`src/rtl/player_status_ascii_tx_pkg.sv`:
```
// Shared definitions for player_status_ascii_tx: ASCII codes, message ids,
// message lengths and FSM state encoding.
package player_status_ascii_tx_pkg;

  localparam logic [7:0] ASC_R  = 8'h52;
  localparam logic [7:0] ASC_S  = 8'h53;
  localparam logic [7:0] ASC_T  = 8'h54;
  localparam logic [7:0] ASC_P  = 8'h50;
  localparam logic [7:0] ASC_A  = 8'h41;
  localparam logic [7:0] ASC_U  = 8'h55;
  localparam logic [7:0] ASC_E  = 8'h45;
  localparam logic [7:0] ASC_L  = 8'h4C;
  localparam logic [7:0] ASC_Y  = 8'h59;
  localparam logic [7:0] ASC_F  = 8'h46;
  localparam logic [7:0] ASC_W  = 8'h57;
  localparam logic [7:0] ASC_D  = 8'h44;
  localparam logic [7:0] ASC_V  = 8'h56;
  localparam logic [7:0] ASC_CR = 8'h0D;
  localparam logic [7:0] ASC_LF = 8'h0A;
  localparam logic [7:0] ASC_SP = 8'h20;

  typedef logic [2:0] idx_t;

  typedef enum logic [2:0] {
    MSG_RST,
    MSG_PAUSE,
    MSG_PLAY,
    MSG_FWD,
    MSG_REV
  } msg_id_e;

  typedef enum logic [1:0] {
    ST_IDLE,
    ST_SEND,
    ST_TERM,
    ST_GAP
  } state_e;

  localparam idx_t LEN_RST   = 3'd3;
  localparam idx_t LEN_PAUSE = 3'd5;
  localparam idx_t LEN_PLAY  = 3'd4;
  localparam idx_t LEN_FWD   = 3'd3;
  localparam idx_t LEN_REV   = 3'd3;

  function automatic idx_t msg_len(input msg_id_e id);
    case (id)
      MSG_RST:   return LEN_RST;
      MSG_PAUSE: return LEN_PAUSE;
      MSG_PLAY:  return LEN_PLAY;
      MSG_FWD:   return LEN_FWD;
      MSG_REV:   return LEN_REV;
      default:   return LEN_RST;
    endcase
  endfunction

endpackage

```
`src/rtl/player_status_ascii_tx_status_msg_rom.sv`:
```
// status_msg_rom: combinational message text lookup, (msg_id, index) -> ASCII
// byte plus a flag marking the last character of the message.
module status_msg_rom
  import player_status_ascii_tx_pkg::*;
(
  input  msg_id_e    msg_id,
  input  idx_t       index,
  output logic [7:0] ascii,
  output logic       last
);

  always_comb begin
    ascii = ASC_SP;
    case (msg_id)
      MSG_RST: begin
        case (index)
          3'd0: ascii = ASC_R;
          3'd1: ascii = ASC_S;
          3'd2: ascii = ASC_T;
          default: ;
        endcase
      end
      MSG_PAUSE: begin
        case (index)
          3'd0: ascii = ASC_P;
          3'd1: ascii = ASC_A;
          3'd2: ascii = ASC_U;
          3'd3: ascii = ASC_S;
          3'd4: ascii = ASC_E;
          default: ;
        endcase
      end
      MSG_PLAY: begin
        case (index)
          3'd0: ascii = ASC_P;
          3'd1: ascii = ASC_L;
          3'd2: ascii = ASC_A;
          3'd3: ascii = ASC_Y;
          default: ;
        endcase
      end
      MSG_FWD: begin
        case (index)
          3'd0: ascii = ASC_F;
          3'd1: ascii = ASC_W;
          3'd2: ascii = ASC_D;
          default: ;
        endcase
      end
      MSG_REV: begin
        case (index)
          3'd0: ascii = ASC_R;
          3'd1: ascii = ASC_E;
          3'd2: ascii = ASC_V;
          default: ;
        endcase
      end
      default: ;
    endcase
    last = (index == msg_len(msg_id) - 3'd1);
  end

endmodule

```
`src/rtl/player_status_ascii_tx.sv`:
```
// Echoes player flag changes (restart/pause/direction) as ASCII messages on a
// valid/ready byte stream. Define PLAYER_STATUS_CRLF_EN for a CR LF terminator.
module player_status_ascii_tx
  import player_status_ascii_tx_pkg::*;
#(
  parameter int IDLE_GAP = 0
) (
  input  logic       clk,
  input  logic       reset_n,
  input  logic       pause,
  input  logic       play_forward,
  input  logic       restart,
  output logic [7:0] char_data,
  output logic       char_valid,
  input  logic       char_ready,
  output logic       busy
);

`ifdef PLAYER_STATUS_CRLF_EN
  localparam logic [7:0] TERM_FIRST = ASC_CR;
`else
  localparam logic [7:0] TERM_FIRST = ASC_SP;
`endif

  localparam logic [7:0] GAP_LAST = 8'(IDLE_GAP - 1);

  state_e     state_q, state_d;
  idx_t       idx_q, idx_d;
  logic [7:0] gap_cnt_q, gap_cnt_d;
  msg_id_e    msg_q, msg_d;
  logic       last_q, last_d;
  logic [7:0] char_data_q, char_data_d;
  logic       char_valid_q, char_valid_d;
  logic       pause_s_q, pause_s_d;
  logic       dir_s_q, dir_s_d;
  logic       restart_d_q, restart_d_d;
  logic       rst_pend_q, rst_pend_d;
  logic       rep_pause_q, rep_pause_d;
  logic       rep_dir_q, rep_dir_d;

  msg_id_e    rom_msg;
  idx_t       rom_idx;
  logic [7:0] rom_ascii;
  logic       rom_last;
  logic       handshake;
  logic       sel_rst;
  logic       term_done;

  status_msg_rom u_rom (
    .msg_id (rom_msg),
    .index  (rom_idx),
    .ascii  (rom_ascii),
    .last   (rom_last)
  );

  // The ROM is always addressed with the byte to be presented next, so
  // char_data can be loaded straight into its output register.
  always_comb begin
    // NOTE: every signal written here gets a default first, so no path can
    // leave one unassigned and infer a latch.
    state_d      = state_q;
    idx_d        = idx_q;
    gap_cnt_d    = gap_cnt_q;
    msg_d        = msg_q;
    last_d       = last_q;
    char_data_d  = char_data_q;
    char_valid_d = char_valid_q;
    rep_pause_d  = rep_pause_q;
    rep_dir_d    = rep_dir_q;
    pause_s_d    = pause;
    dir_s_d      = play_forward;
    restart_d_d  = restart;
    rom_msg      = msg_q;
    rom_idx      = idx_q + 3'd1;
    handshake    = char_valid_q & char_ready;
    sel_rst      = 1'b0;
    term_done    = 1'b0;

    case (state_q)
      ST_IDLE: begin
        if (rst_pend_q || (pause_s_q != rep_pause_q) || (dir_s_q != rep_dir_q)) begin
          if (rst_pend_q) begin
            rom_msg = MSG_RST;
            sel_rst = 1'b1;
          end else if (pause_s_q != rep_pause_q) begin
            rom_msg     = pause_s_q ? MSG_PAUSE : MSG_PLAY;
            rep_pause_d = pause_s_q;
          end else begin
            rom_msg   = dir_s_q ? MSG_FWD : MSG_REV;
            rep_dir_d = dir_s_q;
          end
          rom_idx      = '0;
          msg_d        = rom_msg;
          idx_d        = '0;
          char_data_d  = rom_ascii;
          last_d       = rom_last;
          char_valid_d = 1'b1;
          state_d      = ST_SEND;
        end
      end
      ST_SEND: begin
        if (handshake) begin
          if (last_q) begin
            idx_d       = '0;
            char_data_d = TERM_FIRST;
            state_d     = ST_TERM;
          end else begin
            idx_d       = rom_idx;
            char_data_d = rom_ascii;
            last_d      = rom_last;
          end
        end
      end
      ST_TERM: begin
        if (handshake) begin
`ifdef PLAYER_STATUS_CRLF_EN
          if (idx_q == '0) begin
            char_data_d = ASC_LF;
            idx_d       = 3'd1;
          end else begin
            term_done = 1'b1;
          end
`else
          term_done = 1'b1;
`endif
        end
      end
      ST_GAP: begin
        if (gap_cnt_q == GAP_LAST) begin
          gap_cnt_d = '0;
          state_d   = ST_IDLE;
        end else begin
          gap_cnt_d = gap_cnt_q + 8'd1;
        end
      end
      default: state_d = ST_IDLE;
    endcase

    // GAP holds for exactly IDLE_GAP clocks after the last terminator byte.
    if (term_done) begin
      char_valid_d = 1'b0;
      idx_d        = '0;
      gap_cnt_d    = '0;
      state_d      = (IDLE_GAP > 0) ? ST_GAP : ST_IDLE;
    end

    // A rising edge coinciding with RST selection re-arms the pending bit.
    rst_pend_d = (rst_pend_q & ~sel_rst) | (restart & ~restart_d_q);
  end

  always_ff @(posedge clk or negedge reset_n) begin
    if (!reset_n) begin
      state_q      <= ST_IDLE;
      idx_q        <= '0;
      gap_cnt_q    <= '0;
      msg_q        <= MSG_RST;
      last_q       <= 1'b0;
      char_data_q  <= 8'h00;
      char_valid_q <= 1'b0;
      pause_s_q    <= 1'b1;
      dir_s_q      <= 1'b1;
      restart_d_q  <= 1'b0;
      rst_pend_q   <= 1'b0;
      rep_pause_q  <= 1'b1;
      rep_dir_q    <= 1'b1;
    end else begin
      // NOTE: non-blocking assignments so every flop samples pre-edge values.
      state_q      <= state_d;
      idx_q        <= idx_d;
      gap_cnt_q    <= gap_cnt_d;
      msg_q        <= msg_d;
      last_q       <= last_d;
      char_data_q  <= char_data_d;
      char_valid_q <= char_valid_d;
      pause_s_q    <= pause_s_d;
      dir_s_q      <= dir_s_d;
      restart_d_q  <= restart_d_d;
      rst_pend_q   <= rst_pend_d;
      rep_pause_q  <= rep_pause_d;
      rep_dir_q    <= rep_dir_d;
    end
  end

  assign char_data  = char_data_q;
  assign char_valid = char_valid_q;
  assign busy       = (state_q != ST_IDLE);

endmodule

```
`config.mk`:
```
export PLATFORM = asap7
export DESIGN_NAME = player_status_ascii_tx
export DESIGN_NICKNAME = d
export VERILOG_FILES = /design/src/rtl/player_status_ascii_tx_pkg.sv /design/src/rtl/player_status_ascii_tx_status_msg_rom.sv /design/src/rtl/player_status_ascii_tx.sv
export SDC_FILE = /design/constraint.sdc
export NUM_CORES = 1
export LEC_CHECK = 0
export BUFFER_PORTS_ARGS = -buffer_cell BUFx2_ASAP7_75t_R
export CAP_MARGIN = 5
export CORE_MARGIN = 3
export CORE_UTILIZATION = 50
export CORNER = TC
export CTS_BUF_LIST = BUFx16f_ASAP7_75t_R
export DETAILED_ROUTE_END_ITERATION = 8
export PLACE_DENSITY_LB_ADDON = 0.3
export SYNTH_ARGS = -nofsm -noshare
export SYNTH_HDL_FRONTEND = slang
export SYNTH_SLANG_ARGS = --single-unit
```
`constraint.sdc`:
```
# times in ps, capacitances in fF
create_clock -name clk -period 300 [get_ports clk]
set_clock_uncertainty 20 [all_clocks]
set_input_delay 15 -clock clk [delete_from_list [all_inputs] [get_ports clk]]
set_output_delay 15 -clock clk [all_outputs]
set_load 2 [all_outputs]
```
==> results of run 1 <==
-- layout make-up --
class	count	area, um2
clock buffers	5	1.60
clock inverters	3	0.233
fillers	302	15.7
inverters	35	1.60
multi-input cells	139	15.7
flip-flops and latches	31	11.8
well taps	54	1.57
tie cells	32	1.40
repair buffers	70	5.92
-- registers in the layout, summed over array words and instances, names as in the netlist --
register     cells
char_data        7
char_valid       1
dir_s_q          1
gap_cnt_q        8
idx_q            3
last_q           1
msg_q            3
pause_s_q        1
rep_dir_q        1
rep_pause_q      1
restart_d_q      1
rst_pend_q       1
state_q          2
-- kinds of logic (layout without fill, tap and decap cells) --
family                   count (synthesis)  count (layout)  synth area share
AO/OA/AOI/OAI                           66              66             0.255
AND/OR/NAND/NOR                         64              64             0.211
buffers and inverters                   46             113            0.0864
flip-flops                              31              31             0.398
XOR/XNOR                                 7               7            0.0380
adder cells (fa/ha/maj)                  2               2           0.00888
other                                    2              32           0.00296
-- power by group through the flow --
stage / sequential [mW] / clock (mW) / combinational, mW
6_report: 0.208 / 0.178 / 0.609
5_1_grt: 0.211 / 0.183 / 0.639
4_1_cts: 0.208 / 0.179 / 0.602
3_5_place_dp: 0.209 / 0 / 0.580
3_3_place_gp: 0.208 / 0 / 0.573
2_1_floorplan: 0.202 / 0 / 0.432
-- stage by stage --
step | std cells | hold WS (ps)
6_report | 369 | 6.21
4_1_cts | 366 | 5.93
3_3_place_gp | 344 | 0.491
3_5_place_dp | 344 | 0.911
5_1_grt | 369 | 9.45
2_1_floorplan | 248 | -31.7
-- per-layer routing --
metal,share of wire,track usage,routed length (um),up-vias
M7,0,0,0,-
M6,0,0,0,0
M5,0.024,0.00983,14,0
M4,0.092,0.0144,54,13
M3,0.52,0.0803,302,105
M2,0.37,0.0829,214,1245
M1,-,-,-,912
-- placed cells by master (no fill, tap or decap), types with 2 or more instances in the layout --
cell	synthesis	final
AND2x2	7	7
AND2x4	2	2
AND3x1	10	9
AND4x1	2	2
AND5x1	7	5
AND5x2	0	2
AO21x1	18	18
AO221x1	4	4
AO22x1	4	4
AO22x2	2	2
AO32x1	5	5
AOI21x1	7	7
BUFx16f	0	5
BUFx2	8	26
BUFx3	1	41
BUFx6f	2	3
DFFASRHQNx1	31	31
INVx1	33	32
INVx2	1	3
INVx4	1	3
MAJx2	2	2
NAND2x1	11	9
NAND2x2	0	2
NOR2x1	9	9
OA211x2	5	5
OA21x2	9	9
OAI21x1	8	8
OR2x2	3	3
OR3x1	11	11
TIEHIx1	1	31
XNOR2x2	4	4
XOR2x2	3	3
-- worst min-delay path, stage by stage --
cell and delay (ps):
BUFx2 13, BUFx2 16, BUFx2 18, BUFx3 31
-- timing repair --
action                                 4_1_cts  5_1_grt
hold buffers                                12        0
setup endpoints to repair                    8       10
endpoints found under the hold margin       20        0
cloned                                       0        0
pin swaps                                    5        7
resized for setup                            5        0
setup buffers                                2        3
-- final timing paths --
path                                       endpoint  slack, ps  cells after the start
setup / recovery           char_data[4]$_DFFE_PN0P_        -31                      8
hold / removal             gap_cnt_q[3]$_DFFE_PN0P_          6                      4
setup reg to reg           char_data[4]$_DFFE_PN0P_        -31                      8
hold reg to reg            char_data[6]$_DFFE_PN0P_         36                      1
max in group asynchronous       pause_s_q$_DFF_PN1_        199                      4
min in group clk                pause_s_q$_DFF_PN1_          8                      4
==> metrics.md, run 1 <==
| Metric | Value |
|---|---|
| Worst path required time | 313 ps |
| Syn Std Cell Area | 29.5 um2 |
| Buffers added on ports | 14 |
| Relative slew margins | 0.759 |
| Half-perimeter wire length after placement | 465 um |
| Period utilisation layout | 1.10 |
| Top cells by area in the synthesized netlist | DFFASRHQNx1, AO21x1, INVx1 |
| Final setup viols | 8 |
| Top flip-flop cell by instance count after synthesis | DFFASRHQNx1 |
| Internal Dissipation | 0.610 mW |
| Cell count after synthesis | 218 |
| Starting density of the core | 0.532 |
| Total routing usage reported by global routing | 0.0389 |
| Total overflow reported by the global router | 0 |
| Number of buffers created by CTS | 5 |
| Via density | 6.17 |
| GPL Wtd Cong | 0.542 |
| Setup_tns | -220 ps |
| Number of sinks on the clock net | 31 |
| Logic pwr share | 0.612 |
| Final Hold Violating Endpoints | 0 |
| DRC viols | 0 |
| CP max-delay cell | DFFASRHQNx1 |
| Worst Setup Slack, final | -30.9 ps |
| Category of the most critical setup path | reg -> reg |
| Violations in the final reports | setup timing |
| Worst hold path type | in -> async |
| Setup slack at placement | -33.7 ps |
| Startpoint of the worst register-to-register path | rep_pause_q$_DFFE_PN1P_ |
| Die Span X | 13.7 um |
| Mean instance size in the synthesized netlist | 0.136 um2 |
| Synthesis warning total | 1 |
| Maximum number of pins on one net before global-route repair | 17 |
| Power density cells | 25,000 nW/um2 |
| Top-level port count | 16 |
| Reg clk slew, reported paths | 10 ps |
| Vert. Die Dim | 13.7 um |
| Clock Power Share | 0.179 |
| #FFs+latches synth | 31 |
| List of cells traversed by the critical path | BUFx3 > XOR2x2 > OA211x2 > AO22x2 > AND2x4 > OA211x2 > AO221x1 > AO22x2 |
| Maximum vdd ir drop | 5.93 mV |
| Area overhead of the layout relative to synthesis | 34.8% |
| Via count of the first global-routing pass | 2,176 |
| Area enclosed by the die boundary | 187 um2 |
| Share of total power in sequential cells | 0.209 |
| Initial drt markers | 63 |
| Number of maximum-capacitance constraint violations | 0 |
| Maximum number of buffers from clock root to sink | 2 |
| Nature of the critical path endpoint | flip-flop |
| Root cell of the clock tree | BUFx16f |
| CTS tree | built |
| Net switching fraction of the power | 0.386 |
| Worst Tran Pin Value | 77.0 ps |
| Static Leakage | 31.4 nW |
| Leading cell type by number of instances after synthesis | INVx1 |
| Worst setup path startpoint | rep_pause_q$_DFFE_PN1P_ |
| Std-Cell Rows | 27 |
| Number of detailed-routing iterations run before antenna repair | 4 |
| Synth top cells by count | INVx1, DFFASRHQNx1, AO21x1, NAND2x1, OR3x1 |
| Final min period | 331 ps |
| Outcome | finished with violations |
| Largest delay share family, worst path | compound AO/OA/AOI/OAI gates |
| Inserted Diodes | 0 |
| Final Routed Wirelength | 584 um |
| Startpoint class of the critical path | flip-flop |
| Number of nets with antenna violations after detailed routing | 0 |
| Combined buffer and inverter count along the critical path | 1 |
| Delay of the slowest critical-path stage | 61 ps |
| Power Total | 0.994 mW |
| Share of post-route cells with drive strength above 1 | 0.403 |
| Unrepaired setup endpoints after global routing | yes |
| Highest net fanout along the worst path | 5 |
| Total vias in the final route | 2,275 |
| Net count, final | 320 |
| Wirelength per Cell | 1.58 um |
| Async set-or-reset flop fraction in the synthesized netlist | 1.00 |
| Clock insertion delay at the later pin of the skew report | 40 ps |
| Net switching power figure | 0.384 mW |
| Total core area | 55.5 um2 |
| Peak clock frequency supported by timing | 3.02 GHz |
| Number of distinct standard cells referenced by the synthesized netlist | 36 |
| Sequential fraction of the synthesis area | 0.398 |
| Final core utilization | 0.717 |
| First-pass GRT wire length | 996 um |
| H-Tree Level Count | 2 |
| Final standard cell area without fillers | 39.8 um2 |
| Final Max Slew Viols | 0 |
| Arrival time of the worst setup path | 344 ps |
| Placed standard-cell area | 36.3 um2 |
| Largest area contributor in the netlist | DFFASRHQNx1 |
| Fraction of synthesized cell area taken by the top area cell type | 0.398 |
No activity file was read; power rests on OpenSTA's default activity.
==> inputs of run 2 (changes only) <==
--- a/config.mk
+++ b/config.mk
@@ -5,9 +5,11 @@
 export SDC_FILE = /design/constraint.sdc
 export NUM_CORES = 1
 export LEC_CHECK = 0
+export ABC_CLOCK_PERIOD_IN_PS = 300
 export BUFFER_PORTS_ARGS = -buffer_cell BUFx2_ASAP7_75t_R
 export CAP_MARGIN = 5
-export CORE_MARGIN = 3
+export CORE_ASPECT_RATIO = 1.75
+export CORE_MARGIN = 2
 export CORE_UTILIZATION = 50
 export CORNER = TC
 export CTS_BUF_LIST = BUFx16f_ASAP7_75t_R
==> run 2 against run 1 <==
Net effect:
- the run still ends with setup timing unresolved
- first-iteration DRC count down 29%
- core utilization increased by 0.089 points
- worst setup slack got worse by 1.2 ps
- maximum frequency shrank 0.36%
- register-to-register slack about the same
- sequential share of layout area shrank 0.90 points
- critical path type unchanged
==> metrics.md, run 2 (same netlist as run 1, synthesis figures left out) <==
| Metric | Value |
|---|---|
| Starting density of the core | 0.517 (-0.0156) |
| Area enclosed by the die boundary | 139 um2 (-26%) |
| Static Leakage | 32.3 nW (+2.8%) |
| Wirelength per Cell | 1.59 um (+0.32%) |
| Unrepaired setup endpoints after global routing | yes |
| Capturing instance or port of the critical path | char_data[0]$_DFFE_PN0P_ |
| Number of flip-flops under the largest register name | 8 (unchanged) |
| Period utilisation layout | 1.11 (+0.00395) |
| CTS tree | built |
| Number of maximum-capacitance constraint violations | 0 (unchanged) |
| Inserted Diodes | 0 (unchanged) |
| Half-perimeter wire length after placement | 477 um (+2.7%) |
| Power density cells | 24,600 nW/um2 (-1.5%) |
| Net count, final | 324 (+1.3%) |
| Area overhead of the layout relative to synthesis | 39.0% |
| First-pass GRT wire length | 1.04 mm (+4.0%) |
| Reg clk slew, reported paths | 9 ps (about the same) |
| Worst Tran Pin Value | 71.0 ps (-5.98 ps) |
| Total vias in the final route | 2,306 (+1.4%) |
| Final Hold Slack | 4.66 ps (-1.55 ps) |
| Final core utilization | 0.718 (+0.000893) |
| Violations in the final reports | setup timing |
| Final standard cell area without fillers | 41.1 um2 (+3.1%) |
| Largest Register | gap_cnt_q |
| Number of nets with antenna violations after detailed routing | 0 (unchanged) |
| Final min period | 332 ps (+1.19 ps) |
| Worst setup path startpoint | rep_pause_q$_DFFE_PN1P_ |
| Flop-to-flop setup slack | -32 ps (about the same) |
| Clock insertion delay at the later pin of the skew report | 40 ps (about the same) |
| Via density | 5.87 (-4.8%) |
| Worst hold path type | in -> async |
| Number of sinks on the clock net | 31 (unchanged) |
| Relative slew margins | 0.778 (+0.0187) |
| Vert. Die Dim | 14.2 um (+3.5%) |
| Placed standard-cell area | 37.0 um2 (+2.0%) |
| Final Max Slew Viols | 0 (unchanged) |
| Arrival time of the worst setup path | 332 ps (-12 ps) |
| Root cell of the clock tree | BUFx16f |
| Worst r2r dst | char_data[0]$_DFFE_PN0P_ |
| R2r worst-path depth | 8 (unchanged) |
| Power Total | 1.01 mW (+1.6%) |
| Most frequent cells in the layout | BUFx3, INVx1, DFFASRHQNx1, TIEHIx1, BUFx2 |
| Total overflow reported by the global router | 0 (unchanged) |
| Die Span X | 9.81 um (-28%) |
| Final setup viols | 11 (+3) |
| H-Tree Level Count | 2 (unchanged) |
| GPL Wtd Cong | 0.532 (-2.0%) |
| Peak clock frequency supported by timing | 3.01 GHz (-0.36%) |
| Maximum number of buffers from clock root to sink | 2 (unchanged) |
| Worst path required time | 300 ps (-13 ps) |
| Initial drt markers | 45 (-29%) |
| Most common cell after layout, fill and taps aside | BUFx3 |
| Highest net fanout along the worst path | 5 (unchanged) |
| Worst Setup Slack, final | -32.0 ps (-1.19 ps) |
| Setup_tns | -251 ps (-30.1 ps) |
| Startpoint of the worst register-to-register path | rep_pause_q$_DFFE_PN1P_ |
| Number of detailed-routing iterations run before antenna repair | 3 (-1) |
| M4 wire length | 34 um (-37%) |
| Top-level port count | 16 (unchanged) |
| DRC viols | 0 (unchanged) |
| Outcome | finished with violations |
| Nature of the critical path endpoint | flip-flop |
| Category of the most critical setup path | reg -> reg |
| Total core area | 57.2 um2 (+3.0%) |
| Number of buffers created by CTS | 5 (unchanged) |
| Startpoint class of the critical path | flip-flop |
| Routed length on M3 | 369 um (+22%) |
| Maximum vdd ir drop | 14.3 mV (+140%) |
| Routed length on M2 | 187 um (-13%) |
| Via count of the first global-routing pass | 2,321 (+6.7%) |
| Std-Cell Rows | 37 (+37%) |
| Maximum number of pins on one net before global-route repair | 16 (-1) |
| Buffers added on ports | 14 (unchanged) |
| Total routing usage reported by global routing | 0.0578 (+0.0189) |
| Final Hold Violating Endpoints | 0 (unchanged) |
| Share of post-route cells with drive strength above 1 | 0.414 (+0.0106) |
| Final Routed Wirelength | 624 um (+6.8%) |
-- run 2: critical path, cell delays in order, from the launching register on --
cell and delay, ps:
DFFASRHQNx1 61, BUFx3 27, XOR2x2 30, OA211x2 32, AO22x2 35, AO21x1 28
AOI211x1 26, BUFx3 29, AO32x1 25
-- run 2: area by class of cell --
cell class	count	area, um2
Fill cell	322	16.1
Tie cell	32	1.40
Multi-Input combinational cell	139	16.0
Sequential cell	31	11.8
Clock inverter	3	0.146
Timing Repair Buffer	74	6.43
Tap cell	74	2.16
Inverter	35	1.60
Clock buffer	5	1.60
-- run 2: through the flow --
| step | cells | setup slack, ps |
|---|---|---|
| after floorplan | 248 | -38.1 |
| after global placement | 365 | -30.0 |
| after detailed placement | 365 | -36.3 |
| after CTS | 391 | -30.2 |
| after global routing | 393 | -38.5 |
| final | 393 | -32.0 |
-- run 2: repair_timing --
item,CTS,global route
setup buffers,5,2
setup endpoints to repair,10,14
resized for setup,5,2
pin swaps,4,2
hold buffers,13,0
hold endpoints to repair,23,0
-- run 2: power breakdown --
part	internal (mW)	switching, mW	leakage, nW
Combinational	0.332	0.299	24.5
Sequential	0.173	0.0364	5.12
Clock	0.117	0.0532	2.66
Total	0.622	0.388	32.3
-- run 2: routing by layer --
metal | vias to the layer above | part of all wire | global-route usage
M7 | - | 0 | 0
M6 | 0 | 0 | 0
M5 | 0 | 0.054 | 0.0266
M4 | 22 | 0.054 | 0.0195
M3 | 80 | 0.59 | 0.141
M2 | 1284 | 0.30 | 0.0910
M1 | 920 | - | -
-- run 2: worst min path at each step --
stage	start	to	slack, ps	cells after the start
global placement	pause	pause_s_q$_DFF_PN1_	0.5	1
CTS	reset_n	dir_s_q$_DFF_PN1_	4	4
finish	reset_n	rep_dir_q$_DFFE_PN1P_	5	4
global route	reset_n	dir_s_q$_DFF_PN1_	6	4
detailed placement	pause	pause_s_q$_DFF_PN1_	0.5	1
floorplan	reset_n	dir_s_q$_DFF_PN1_	-32	0
